[src/rtl/serial_tl_bit_adapter_if.sv]
// serial_tl_bit_adapter_if: host word and serial lane handshakes plus word counters
interface serial_tl_bit_adapter_if #(parameter int W = 32, parameter int CW = 16);
  logic          tx_word_valid;
  logic          tx_word_ready;
  logic [W-1:0]  tx_word_bits;
  logic          ser_out_valid;
  logic          ser_out_ready;
  logic          ser_out_bits;
  logic          ser_in_valid;
  logic          ser_in_ready;
  logic          ser_in_bits;
  logic          rx_word_valid;
  logic          rx_word_ready;
  logic [W-1:0]  rx_word_bits;
  logic [CW-1:0] tx_count;
  logic [CW-1:0] rx_count;
  modport master (
    input  tx_word_valid, tx_word_bits, ser_out_ready, ser_in_valid, ser_in_bits, rx_word_ready,
    output tx_word_ready, ser_out_valid, ser_out_bits, ser_in_ready, rx_word_valid, rx_word_bits,
           tx_count, rx_count
  );
  modport slave (
    output tx_word_valid, tx_word_bits, ser_out_ready, ser_in_valid, ser_in_bits, rx_word_ready,
    input  tx_word_ready, ser_out_valid, ser_out_bits, ser_in_ready, rx_word_valid, rx_word_bits,
           tx_count, rx_count
  );
endinterface

[src/rtl/serial_tl_bit_adapter.sv]
// serial_tl_bit_adapter: LSB-first 1-bit serializer/deserializer between host words and the serial TL lanes
module serial_tl_bit_adapter #(
  parameter int W  = 32,
  parameter int CW = 16
) (
  input logic clock,
  input logic reset,
  serial_tl_bit_adapter_if.master bus
);
  localparam int BW = $clog2(W);
  typedef enum logic {TX_IDLE, TX_SHIFT} tx_state_e;
  tx_state_e     tx_state_q, tx_state_d;
  logic [W-1:0]  tx_sh_q, tx_sh_d, rx_sh_q, rx_sh_d;
  logic [BW-1:0] tx_cnt_q, tx_cnt_d, rx_cnt_q, rx_cnt_d;
  logic          rx_full_q, rx_full_d;
  logic [CW-1:0] tx_count_q, tx_count_d, rx_count_q, rx_count_d;
  logic          tx_fire, ser_out_fire, ser_in_fire, rx_fire, tx_last, rx_last;
  assign bus.tx_word_ready = (tx_state_q == TX_IDLE) && !reset;
  assign bus.ser_out_valid = tx_state_q == TX_SHIFT;
  assign bus.ser_out_bits  = tx_sh_q[0];
  assign bus.ser_in_ready  = !rx_full_q && !reset;
  assign bus.rx_word_valid = rx_full_q;
  assign bus.rx_word_bits  = rx_sh_q;
  assign bus.tx_count      = tx_count_q;
  assign bus.rx_count      = rx_count_q;
  assign tx_fire      = bus.tx_word_valid && bus.tx_word_ready;
  assign ser_out_fire = bus.ser_out_valid && bus.ser_out_ready;
  assign ser_in_fire  = bus.ser_in_valid && bus.ser_in_ready;
  assign rx_fire      = bus.rx_word_valid && bus.rx_word_ready;
  assign tx_last      = tx_cnt_q == BW'(W - 1);
  assign rx_last      = rx_cnt_q == BW'(W - 1);
  always_comb begin
    tx_state_d = tx_state_q;
    tx_sh_d    = tx_sh_q;
    tx_cnt_d   = tx_cnt_q;
    tx_count_d = tx_count_q;
    if (tx_state_q == TX_IDLE) begin
      if (tx_fire) begin
        tx_sh_d    = bus.tx_word_bits;
        tx_cnt_d   = '0;
        tx_state_d = TX_SHIFT;
      end
    end else if (ser_out_fire) begin
      tx_sh_d    = tx_sh_q >> 1;
      tx_cnt_d   = tx_cnt_q + 1'b1;
      tx_state_d = tx_last ? TX_IDLE : TX_SHIFT;
      tx_count_d = tx_last ? tx_count_q + 1'b1 : tx_count_q;
    end
  end
  // the word is complete on the fire that carries bit W-1; the counter restarts for the next word
  always_comb begin
    rx_sh_d    = rx_sh_q;
    rx_cnt_d   = rx_cnt_q;
    rx_full_d  = rx_full_q;
    rx_count_d = rx_count_q;
    if (ser_in_fire) begin
      rx_sh_d   = {bus.ser_in_bits, rx_sh_q[W-1:1]};
      rx_cnt_d  = rx_last ? '0 : rx_cnt_q + 1'b1;
      rx_full_d = rx_last;
    end
    if (rx_fire) begin
      rx_full_d  = 1'b0;
      rx_count_d = rx_count_q + 1'b1;
    end
  end
  always_ff @(posedge clock) begin
    if (reset) begin
      tx_state_q <= TX_IDLE;
      tx_sh_q    <= '0;
      tx_cnt_q   <= '0;
      tx_count_q <= '0;
      rx_sh_q    <= '0;
      rx_cnt_q   <= '0;
      rx_full_q  <= 1'b0;
      rx_count_q <= '0;
    end else begin
      tx_state_q <= tx_state_d;
      tx_sh_q    <= tx_sh_d;
      tx_cnt_q   <= tx_cnt_d;
      tx_count_q <= tx_count_d;
      rx_sh_q    <= rx_sh_d;
      rx_cnt_q   <= rx_cnt_d;
      rx_full_q  <= rx_full_d;
      rx_count_q <= rx_count_d;
    end
  end
endmodule
[src/flat_wrapper.sv]
// flat-port wrapper written by rule: the top's interface ports become plain ports
module serial_tl_bit_adapter_flat 
#(
  parameter int W  = 32,
  parameter int CW = 16
)
  (clock, reset, bus_tx_word_valid, bus_tx_word_bits, bus_ser_out_ready, bus_ser_in_valid, bus_ser_in_bits, bus_rx_word_ready, bus_tx_word_ready, bus_ser_out_valid, bus_ser_out_bits, bus_ser_in_ready, bus_rx_word_valid, bus_rx_word_bits, bus_tx_count, bus_rx_count);
  serial_tl_bit_adapter_if #(.W(W), .CW(CW)) bus_i ();
  input logic clock;
  input logic reset;
  input wire logic [$bits(bus_i.tx_word_valid)-1:0] bus_tx_word_valid;
  input wire logic [$bits(bus_i.tx_word_bits)-1:0] bus_tx_word_bits;
  input wire logic [$bits(bus_i.ser_out_ready)-1:0] bus_ser_out_ready;
  input wire logic [$bits(bus_i.ser_in_valid)-1:0] bus_ser_in_valid;
  input wire logic [$bits(bus_i.ser_in_bits)-1:0] bus_ser_in_bits;
  input wire logic [$bits(bus_i.rx_word_ready)-1:0] bus_rx_word_ready;
  output wire logic [$bits(bus_i.tx_word_ready)-1:0] bus_tx_word_ready;
  output wire logic [$bits(bus_i.ser_out_valid)-1:0] bus_ser_out_valid;
  output wire logic [$bits(bus_i.ser_out_bits)-1:0] bus_ser_out_bits;
  output wire logic [$bits(bus_i.ser_in_ready)-1:0] bus_ser_in_ready;
  output wire logic [$bits(bus_i.rx_word_valid)-1:0] bus_rx_word_valid;
  output wire logic [$bits(bus_i.rx_word_bits)-1:0] bus_rx_word_bits;
  output wire logic [$bits(bus_i.tx_count)-1:0] bus_tx_count;
  output wire logic [$bits(bus_i.rx_count)-1:0] bus_rx_count;
  assign bus_i.tx_word_valid = bus_tx_word_valid;
  assign bus_i.tx_word_bits = bus_tx_word_bits;
  assign bus_i.ser_out_ready = bus_ser_out_ready;
  assign bus_i.ser_in_valid = bus_ser_in_valid;
  assign bus_i.ser_in_bits = bus_ser_in_bits;
  assign bus_i.rx_word_ready = bus_rx_word_ready;
  assign bus_tx_word_ready = bus_i.tx_word_ready;
  assign bus_ser_out_valid = bus_i.ser_out_valid;
  assign bus_ser_out_bits = bus_i.ser_out_bits;
  assign bus_ser_in_ready = bus_i.ser_in_ready;
  assign bus_rx_word_valid = bus_i.rx_word_valid;
  assign bus_rx_word_bits = bus_i.rx_word_bits;
  assign bus_tx_count = bus_i.tx_count;
  assign bus_rx_count = bus_i.rx_count;
  serial_tl_bit_adapter #(.W(W), .CW(CW)) u_core (.clock(clock), .reset(reset), .bus(bus_i));
endmodule
[config.mk]
export PLATFORM = asap7
export DESIGN_NAME = serial_tl_bit_adapter_flat
export DESIGN_NICKNAME = d
export VERILOG_FILES = /design/src/rtl/serial_tl_bit_adapter_if.sv /design/src/rtl/serial_tl_bit_adapter.sv /design/src/flat_wrapper.sv
export SDC_FILE = /design/constraint.sdc
export NUM_CORES = 1
export LEC_CHECK = 0
export ABC_AREA = 0
export BUFFER_PORTS_ARGS = -buffer_cell BUFx2_ASAP7_75t_R
export CAP_MARGIN = 20
export CORE_ASPECT_RATIO = 2
export CORE_MARGIN = 2
export CORE_UTILIZATION = 55
export CORNER = TC
export CTS_CLUSTER_SIZE = 40
export DETAILED_ROUTE_END_ITERATION = 12
export HOLD_SLACK_MARGIN = 12.0
export PLACE_DENSITY = 0.8
export SYNTH_ARGS = -nofsm -noshare
export SYNTH_HDL_FRONTEND = slang
export SYNTH_SLANG_ARGS = --single-unit
[constraint.sdc]
# times in ps, capacitances in fF
create_clock -name clock -period 395 [get_ports clock]
set_clock_uncertainty 20 [all_clocks]
set_input_delay 19.75 -clock clock [delete_from_list [all_inputs] [get_ports clock]]
set_output_delay 19.75 -clock clock [all_outputs]
set_load 1 [all_outputs]
==> summary.md, run 1 <==
| Metric | Value |
|---|---|
| Outcome | `completed` |
| Slew Limit Fails | `0` |
| Tot Pwr | `0.679 mW` |
| Total Routed Length | `1530 um` |
| Critical Path Start | `u_core.tx_cnt_q[1]` |
| Layout area overhead | `28.1%` |
| RSZ-0062 raised after global routing | `no` |
| Clk slew on worst S/H paths | `30 ps` |
| Worst Setup Path Type | `flip-flop to flip-flop` |
| WL/cell | `1.80 um` |
| Worst Setup End Kind | `flip-flop` |
| Setup TNS | `0 ps` |
| Largest net degree at the start of global routing | `70` |
| Critical path launch point type | `flip-flop` |
| Yosys warnings | `1` |
| Post-DP HPWL | `1060 um` |
| Clk Latency, worst-skew pair | `66 ps` |
| Fillers | `roughly 600` |
| DR vias | `roughly 5300` |
| Synthesized area | `about 70 um^2` |
| Peak supply drop | `2400 uV` |
| Routability-driven placement congestion ratio | `0.549` |
| Hold Path Depth | `6` |
| CTS Root Cell | `BUFx4` |
| Critical path peak fanout | `14` |
| Post-synthesis sequential area ratio | `0.443` |
| Distinct cell type count after synthesis | `23` |
| Worst r2r src | `u_core.tx_cnt_q[1]` |
| GRT Resource Usage Total | `0.0766` |
| Static leakage | `80.3 nW` |
| Synthesized Nets | `562` |
| Final critical-path required period | `362 ps` |
| Leading cell type in the layout, fill and taps excluded | `BUFx2` |
| Max clock buf depth | `2` |
| Most common flop cell mapped by yosys | `DFFHQNx1` |
| Starting Density | `0.572` |
| WHS | `around 19 ps` |
| Buffers on Ports | `about 110` |
| F_max | `2.76 GHz` |
| Max-cap violation count | `0` |
| Data arrival time of the critical path | `397 ps` |
| Num rows | `just under 60` |
| Final instance area | `a little over 90 um^2` |
| Cells after synthesis | `523` |
| HP Start | `reset` |
| Vias in the first global route | `roughly 5300` |
| Multi-input gate area | `about 34 um^2` |
| Async S/R FF share, synth | `0` |
| DR pass1 iterations | `4` |
| Final number of setup-violating endpoints | `0` |
| Vias/cell | `6.31` |
| Core area | `124 um^2` |
| Total gr overflow | `0` |
| Seq cells post-synth | `approximately 110` |
| DR DRC count | `0` |
| Die extent in y | `20.1 um` |
| Antenna cells | `0` |
| Hold Path Class | `input pin to flip-flop` |
| Sequential cell area | `31.5 um^2` |
| Initial DRC Count | `215` |
| First-pass GRT wire length | `~2500 um` |
| I/O pins | `between 100 and 150` |
| Nets | `765` |
| Commonest non-fill, non-tap cells in the layout | `BUFx2, DFFHQNx1, NAND2x1, INVx1, OA211x2` |
| Least-Margin Pin Slew | `193 ps` |
| H-tree lvl count | `3` |
| Hold Fails Final Rpt | `0` |
| CTS resizes | `0` |
| Fin crit share | `0.917` |
| Die area | `242 um^2` |
| Crit path required time | `430 ps` |
| Cells on worst reg2reg path | `5` |
| Layout cell share with drive strength beyond 1 | `0.492` |
| PD cells | `7450 mW/mm^2` |
| Num CTS Buffers | `9` |
| Max-slew headroom | `0.398` |
| CTS tree | `built` |
| DP Area | `80.2 um^2` |
| CTS Sinks | `about 110` |
| Die span in x | `12.0 um` |
| Mean post-synth cell area | `0.136 um^2` |
| Post-route ant nets | `0` |
state kept, by name, indices dropped and copies added (netlist names):
register,count
u_core.tx_cnt_q,5
u_core.bus.rx_word_valid,1
u_core.bus.ser_out_valid,1
u_core.bus.rx_count,16
u_core.bus.rx_word_bits,32
u_core.rx_cnt_q,5
u_core.bus.tx_count,16
u_core.tx_sh_q,32
report_power, final:
part,internal [mW],leakage (nW),switching [mW]
Combinational,0.0537,52.8,0.0480
Clock,0.118,3.42,0.106
Sequential,0.342,24.1,0.0109
what timing repair did:
item | 4_1_cts | 5_1_grt
hold buffers | 116 | 0
hold endpoints to repair | 56 | 0
setup buffers | 0 | 0
worst max-delay path, cell delays in order, from the launching register on:
cell	delay (ps)
DFFHQNx1	72
OR5x1	55
OR5x1	89
OR5x1	63
XNOR2x2	32
AND2x2	19
path summary, 6_finish.rpt:
kind / to / slack (ps)
worst max-delay path: u_core.bus.tx_count[15] / 33
worst min-delay path: u_core.bus.rx_word_valid / 19
worst max register to register: u_core.bus.tx_count[15] / 33
worst min register to register: u_core.tx_sh_q[4] / 36
Yosys cell counts (4+ instances only):
cell | instances | area share
OR3x1 | 24 | 0.030
OR4x1 | 15 | 0.022
BUFx2 | 35 | 0.036
XNOR2x2 | 16 | 0.036
OA21x2 | 5 | 0.0072
NAND2x1 | 75 | 0.092
DFFHQNx1 | 108 | 0.44
AND2x2 | 21 | 0.026
INVx1 | 72 | 0.044
AND3x1 | 22 | 0.027
OAI21x1 | 12 | 0.020
OR5x1 | 8 | 0.013
OR2x2 | 4 | 0.0049
OA211x2 | 63 | 0.10
AOI211x1 | 31 | 0.076
cell families (layout without fill, tap and decap cells):
group	Yosys count	in the layout	synth area share
XOR/XNOR	18	18	0.0406
buffers and inverters	109	317	0.0842
flip-flops	108	108	0.443
AO/OA/AOI/OAI	116	116	0.215
AND/OR/NAND/NOR	172	172	0.218
layer usage:
metal / global-route usage / wire [um]
M2: 0.142 / 513
M3: 0.180 / 862
M4: 0.0258 / 101
M5: 0.0193 / 51
M6: 0 / 0
M7: 0 / 0
final cells by class:
class                           count  area share
Clock buffer                       14      0.0250
Timing Repair Buffer              229       0.186
Clock inverter                      2     0.00208
Inverter                           72      0.0347
Sequential cell                   108       0.346
Multi-Input combinational cell    306       0.369
Tap cell                          116      0.0371
per-stage QoR:
step	setup WS, ps	util	cells
after floorplan	59.3	-	523
after global placement	42.2	0.645	715
after detailed placement	35.8	0.645	715
after CTS	36.4	0.733	847
after global routing	21.6	0.733	847
final	32.7	0.733	847
Note: power is estimated with default switching activity, not from simulation.
==> inputs of run 2 (changes only) <==
--- a/config.mk
+++ b/config.mk
@@ -5,7 +5,7 @@
 export SDC_FILE = /design/constraint.sdc
 export NUM_CORES = 1
 export LEC_CHECK = 0
-export ABC_AREA = 0
+export ABC_AREA = 1
 export BUFFER_PORTS_ARGS = -buffer_cell BUFx2_ASAP7_75t_R
 export CAP_MARGIN = 20
 export CORE_ASPECT_RATIO = 2
==> summary.md, run 2 <==
| Metric | Value |
|---|---|
| Outcome | `completed` |
| Final critical-path required period | `339 ps (-23.2 ps)` |
| Combinational family with the most area after synthesis | `compound AO/OA/AOI/OAI gates` |
| CTS resizes | `0 (unchanged)` |
| Comb pwr share | `0.212 (+0.062)` |
| Leading cell type in the layout, fill and taps excluded | `BUFx2` |
| DR DRC count | `0 (unchanged)` |
| Seq pwr share | `0.497 (-0.022)` |
| Multi-input gate area | `40.8 um^2 (+21%)` |
| DR pass1 iterations | `3 (-1)` |
| Most common flop cell mapped by yosys | `DFFHQNx1` |
| Internal | `0.513 mW (-0.14%)` |
| Initial DRC Count | `227 (+5.6%)` |
| Core area | `140 um^2 (+13%)` |
| Fillers | `712 (+19%)` |
| Clk Latency, worst-skew pair | `69 ps (+3 ps)` |
| Routability-driven placement congestion ratio | `0.540 (-1.7%)` |
| Hold Path Class | `input pin to flip-flop` |
| Clk slew on worst S/H paths | `34 ps (+4 ps)` |
| Yosys warnings | `1 (unchanged)` |
| Layout cell share with drive strength beyond 1 | `0.494 (+0.00118)` |
| Max clock buf depth | `2 (unchanged)` |
| Most common cell in the netlist | `DFFHQNx1` |
| Final instance area | `101 um^2 (+11%)` |
| Crit-path cells | `INVx3 > NOR2x2 > NAND2x2 > AND2x4 > INVx3 > BUFx3 > AOI21x1` |
| Slowest-stage cell, CP | `DFFHQNx2` |
| Vias/cell | `6.10 (-3.4%)` |
| CTS tree | `built` |
| CP top delay family | `buffers and inverters` |
| Hold buffer count at cts | `146 (+26%)` |
| Distinct cell type count after synthesis | `32 (+39%)` |
| Psw | `0.201 mW (+22%)` |
| Hold Fails Final Rpt | `0 (unchanged)` |
| Starting Density | `0.563 (-0.00920)` |
| Mean post-synth cell area | `0.126 um^2 (-7.0%)` |
| Setup repair bufs after CTS | `0 (unchanged)` |
| Post-DP HPWL | `1070 um (+1.0%)` |
| RSZ-0062 raised after global routing | `no` |
| Num rows | `62 (+6.9%)` |
| Synthesized Nets | `663 (+18%)` |
| Total Routed Length | `1660 um (+8.8%)` |
| Setup TNS | `0 ps (unchanged)` |
| Cell mode on critical path | `INVx3` |
| Final Non-Filler Cells | `991 (+17%)` |
| Final number of setup-violating endpoints | `0 (unchanged)` |
| Peak supply drop | `3860 uV (+60%)` |
| Max-slew headroom | `0.318 (-0.0799)` |
| Antenna cells | `0 (unchanged)` |
| Clock share of power | `0.291 (-0.040)` |
| Total gr overflow | `0 (unchanged)` |
| Die extent in y | `20.9 um (+4.3%)` |
| Simple-gate share of the synthesized area | `0.237 (+0.0185)` |
| Buffers on Ports | `107 (unchanged)` |
| Critical path peak fanout | `33 (+19)` |
| Num CTS Buffers | `9 (unchanged)` |
| PD cells | `7050 mW/mm^2 (-5.3%)` |
| Top cells by count, synth | `DFFHQNx1, OA21x2, INVx1` |
| Tot Pwr | `0.714 mW (+5.2%)` |
| Adder-Cell Fraction of Synth Area | `0 (unchanged)` |
| Layout area overhead | `28.3%` |
| Main area contributors after synthesis | `DFFHQNx1, OA21x2, NAND2x1, AOI21x1, AO21x1` |
| GRT Resource Usage Total | `0.0781 (+0.00145)` |
| CTS Sinks | `108 (unchanged)` |
| Slew Limit Fails | `0 (unchanged)` |
| Post-route ant nets | `0 (unchanged)` |
| Static leakage | `87.9 nW (+9.5%)` |
| H-tree lvl count | `3 (unchanged)` |
| Sw Share | `0.282 (+0.0384)` |
| Critical path launch point type | `flip-flop` |
| First-pass GRT wire length | `2700 um (+7.4%)` |
| DP Area | `88.1 um^2 (+9.8%)` |
| Worst Setup End Kind | `flip-flop` |
| Vias in the first global route | `5889 (+12%)` |
| Max-cap violation count | `0 (unchanged)` |
| I/O pins | `108 (unchanged)` |
| Synthesized area | `78.9 um^2 (+11%)` |
| Nets | `901 (+18%)` |
| Commonest non-fill, non-tap cells in the layout | `BUFx2, DFFHQNx1, OA21x2, INVx1, NAND2x1` |
| Crit path required time | `428 ps (-2 ps)` |
| WL/cell | `1.68 um (-7.0%)` |
| Async S/R FF share, synth | `0 (unchanged)` |
| Sequential cell area | `31.5 um^2 (unchanged)` |
| Fin crit share | `0.858 (-0.0589)` |
| Largest net degree at the start of global routing | `65 (-7.1%)` |
| Synth top area share | `0.399 (-0.0435)` |
| Least-Margin Pin Slew | `218 ps (+25.6 ps)` |
| XOR/XNOR Fraction of Synth Area | `0.00407 (-0.0365)` |
| Data arrival time of the critical path | `372 ps (-25 ps)` |
| WP buf/inv | `3 (+3)` |
| CTS Root Cell | `BUFx4` |
| Worst Setup Path Type | `flip-flop to flip-flop` |
| Seq cells post-synth | `108 (unchanged)` |
| Post-synthesis compound-gate area fraction | `0.276 (+0.0613)` |
| Die area | `261 um^2 (+7.9%)` |
| F_max | `2.95 GHz (+6.9%)` |
| Die span in x | `12.5 um (+3.5%)` |
| Post-synthesis sequential area ratio | `0.399 (-0.0435)` |
| DR vias | `6041 (+13%)` |
| Synth area leader | `DFFHQNx1` |
| CP peak stage delay | `71 ps (-18 ps)` |
| Cells after synthesis | `624 (+19%)` |
| Inst Count DP | `827 (+16%)` |
-- run 2: cell families (layout without fill, tap and decap cells) --
logic type	count (synthesis)	count (layout)
buf+inv	120	363
xor+xnor	2	2
compound gates	209	209
simple gates	185	185
flops	108	108
-- run 2: final timing paths --
| kind | start | endpoint | slack, ps | depth (start not counted) |
|---|---|---|---|---|
| max | u_core.bus.ser_out_valid | u_core.tx_sh_q[1] | 56 | 7 |
| min | bus_ser_in_bits | u_core.bus.rx_word_bits[31] | 14 | 6 |
| max reg2reg | u_core.bus.ser_out_valid | u_core.tx_sh_q[1] | 56 | 7 |
| min reg2reg | u_core.rx_cnt_q[4] | u_core.rx_cnt_q[4] | 33 | 1 |
-- run 2: layout make-up --
type | count | area share
clock buffers | 11 | 0.0154
clock inverters | 5 | 0.00792
flip-flops and latches | 108 | 0.311
well taps | 124 | 0.0357
repair buffers | 260 | 0.188
inverters | 87 | 0.0392
multi-input cells | 396 | 0.403
-- run 2: worst reg2reg max path: cells and delay by family (launching register included) --
family                 cells  stage delay (ps)
buffers and inverters      3              139
and+or+nand+nor            3               74
DFF                        1               71
AOI/OAI and AO/OA          1               20
-- run 2: stage by stage --
step	setup WS [ps]	hold WS, ps	util
2_1_floorplan	131	6.38	-
3_3_place_gp	70.9	24.1	0.629
3_5_place_dp	63.9	24.7	0.629
4_1_cts	66.6	12.2	0.721
5_1_grt	47.6	12.1	0.722
6_report	55.9	13.9	0.722
-- run 2: per-layer routing --
| metal | global-route usage | wire (um) | vias up |
|---|---|---|---|
| M7 | 0 | 0 | - |
| M5 | 0.0245 | 64 | 0 |
| M1 | - | - | 2487 |
| M4 | 0.0273 | 156 | 58 |
| M6 | 0 | 0 | 0 |
| M2 | 0.167 | 613 | 3212 |
| M3 | 0.161 | 828 | 284 |
-- run 2: power by group through the flow --
stage	clock [mW]	sequential, mW	combinational, mW
after detailed placement	0	0.369	0.115
final	0.208	0.355	0.152
after floorplan	0	0.368	0.0969
after global routing	0.218	0.356	0.159
after global placement	0	0.369	0.114
after CTS	0.209	0.355	0.149
==> inputs of run 3 (changes only) <==
--- a/config.mk
+++ b/config.mk
@@ -8,14 +8,16 @@
 export ABC_AREA = 1
 export BUFFER_PORTS_ARGS = -buffer_cell BUFx2_ASAP7_75t_R
 export CAP_MARGIN = 20
+export CELL_PAD_IN_SITES_DETAIL_PLACEMENT = 1
+export CELL_PAD_IN_SITES_GLOBAL_PLACEMENT = 2
 export CORE_ASPECT_RATIO = 2
 export CORE_MARGIN = 2
-export CORE_UTILIZATION = 55
+export CORE_UTILIZATION = 36
 export CORNER = TC
 export CTS_CLUSTER_SIZE = 40
 export DETAILED_ROUTE_END_ITERATION = 12
 export HOLD_SLACK_MARGIN = 12.0
-export PLACE_DENSITY = 0.8
+export PLACE_DENSITY_LB_ADDON = 0.1
 export SYNTH_ARGS = -nofsm -noshare
 export SYNTH_HDL_FRONTEND = slang
 export SYNTH_SLANG_ARGS = --single-unit
==> summary.md, run 3 (synthesis gave the netlist of run 2 again) <==
| Metric | Value |
|---|---|
| Routability-driven placement congestion ratio | `0.567 (+5.0%)` |
| CTS Root Cell | `BUFx4` |
| Initial DRC Count | `59 (-74%)` |
| Max-cap violation count | `0 (unchanged)` |
| Antenna cells | `0 (unchanged)` |
| Die extent in y | `24.9 um (+19%)` |
| Hold Fails Final Rpt | `0 (unchanged)` |
| DR DRC count | `0 (unchanged)` |
| Vias/cell | `5.77 (-5.3%)` |
| Data arrival time of the critical path | `381 ps (+9 ps)` |
| H-tree lvl count | `3 (unchanged)` |
| Fin crit share | `0.872 (+0.0133)` |
| Setup repair bufs after CTS | `0 (unchanged)` |
| Max clock buf depth | `2 (unchanged)` |
| First-pass GRT wire length | `3070 um (+14%)` |
| PD cells | `6910 mW/mm^2 (-2.1%)` |
| Worst Setup End Kind | `flip-flop` |
| Peak supply drop | `2660 uV (-31%)` |
| Post-route ant nets | `0 (unchanged)` |
| DR pass1 iterations | `3 (unchanged)` |
| Vias in the first global route | `6051 (+2.8%)` |
| Largest net degree at the start of global routing | `65 (unchanged)` |
| Num CTS Buffers | `9 (unchanged)` |
| Final Non-Filler Cells | `1020 (+2.9%)` |
| Least-Margin Pin Slew | `221 ps (+2.31 ps)` |
| CTS Sinks | `108 (unchanged)` |
| Critical path launch point type | `flip-flop` |
| Die area | `361 um^2 (+38%)` |
| CTS tree | `built` |
| Crit path required time | `432 ps (+4 ps)` |
| Commonest non-fill, non-tap cells in the layout | `BUFx2, DFFHQNx1, OA21x2, INVx1, NAND2x1` |
| Final instance area | `102 um^2 (+0.48%)` |
| I/O pins | `108 (unchanged)` |
| Buffers on Ports | `107 (unchanged)` |
| Die span in x | `14.5 um (+16%)` |
| Final number of setup-violating endpoints | `0 (unchanged)` |
| DP Area | `88.8 um^2 (+0.83%)` |
| Nets | `902 (+0.11%)` |
| DR vias | `5887 (-2.5%)` |
| Num rows | `76 (+23%)` |
| Critical path peak fanout | `34 (+3.0%)` |
| GRT Resource Usage Total | `0.0646 (-0.0135)` |
| Post-DP HPWL | `1290 um (+20%)` |
| Clk slew on worst S/H paths | `29 ps (-5 ps)` |
| Setup TNS | `0 ps (unchanged)` |
| Starting Density | `0.371 (-0.192)` |
| Static leakage | `87.6 nW (-0.28%)` |
| Inst Count DP | `854 (+3.3%)` |
| Final critical-path required period | `344 ps (+5.24 ps)` |
| Leading cell type in the layout, fill and taps excluded | `BUFx2` |
| RSZ-0062 raised after global routing | `no` |
| Layout cell share with drive strength beyond 1 | `0.494 (+0.000583)` |
| Max-slew headroom | `0.311 (-0.00721)` |
| Layout area overhead | `28.9%` |
| Slew Limit Fails | `0 (unchanged)` |
| F_max | `2.90 GHz (-1.5%)` |
| WL/cell | `1.82 um (+8.7%)` |
| Core area | `213 um^2 (+52%)` |
| Clk Latency, worst-skew pair | `68 ps (about the same)` |
| Total gr overflow | `0 (unchanged)` |
| Total Routed Length | `1860 um (+12%)` |
| Hold Path Class | `input pin to flip-flop` |
| Final Util | `0.478 (-0.244)` |
| Outcome | `completed` |
| Worst Setup Path Type | `flip-flop to flip-flop` |
-- run 3: power breakdown --
group	switching, mW	total [mW]	internal [mW]
combinational	0.0711	0.151	0.0799
sequential	0.00858	0.355	0.346
clock	0.108	0.197	0.0886
total	0.188	0.703	0.515
-- run 3: worst max-delay path, cell delays in order, from the launching register on --
cell and delay (ps):
DFFHQNx2 69, INVx3 18, NOR2x2 16, NAND2x2 15, AND2x4 41, INVx3 69, NAND2x1 41, AND3x1 29
-- run 3: final timing paths --
check / from / end / slack [ps] / cells past startpoint
worst max-delay path: u_core.bus.ser_out_valid / u_core.tx_cnt_q[2] / 51 / 7
worst min-delay path: bus_tx_word_bits[31] / u_core.tx_sh_q[31] / 19 / 6
worst max register to register: u_core.bus.ser_out_valid / u_core.tx_cnt_q[2] / 51 / 7
worst min register to register: u_core.rx_cnt_q[4] / u_core.rx_cnt_q[4] / 33 / 1
-- run 3: cell type report --
class                           instances  area [um^2]
Sequential cell                       108         31.5
Fill cell                            1531          111
Multi-Input combinational cell        396         40.8
Timing Repair Buffer                  261         19.1
Clock buffer                           14         1.82
Clock inverter                          2        0.146
Inverter                               87         3.97
Tap cell                              152         4.43
-- run 3: routing by layer --
layer	share of wire	routed length, um	GRT usage	vias up
M4	0.075	140	0.0278	55
M1	-	-	-	2489
M3	0.51	950	0.138	202
M7	0	0	0	-
M6	0	0	0	0
M2	0.38	708	0.128	3141
M5	0.033	61	0.0196	0
-- run 3: metrics by stage --
step,power (mW),worst slack (ps),hold slack [ps]
6_report,0.703,50.7,18.6
5_1_grt,0.727,38.3,13.2
4_1_cts,0.708,56.6,12.0
3_5_place_dp,0.486,50.0,25.6
3_3_place_gp,0.484,57.6,25.3
2_1_floorplan,0.464,131,6.38
-- run 3: repair_timing --
item                      in CTS  in global routing
hold endpoints to repair      84                  0
gates resized for setup        0                  0
hold buffers                 150                  0
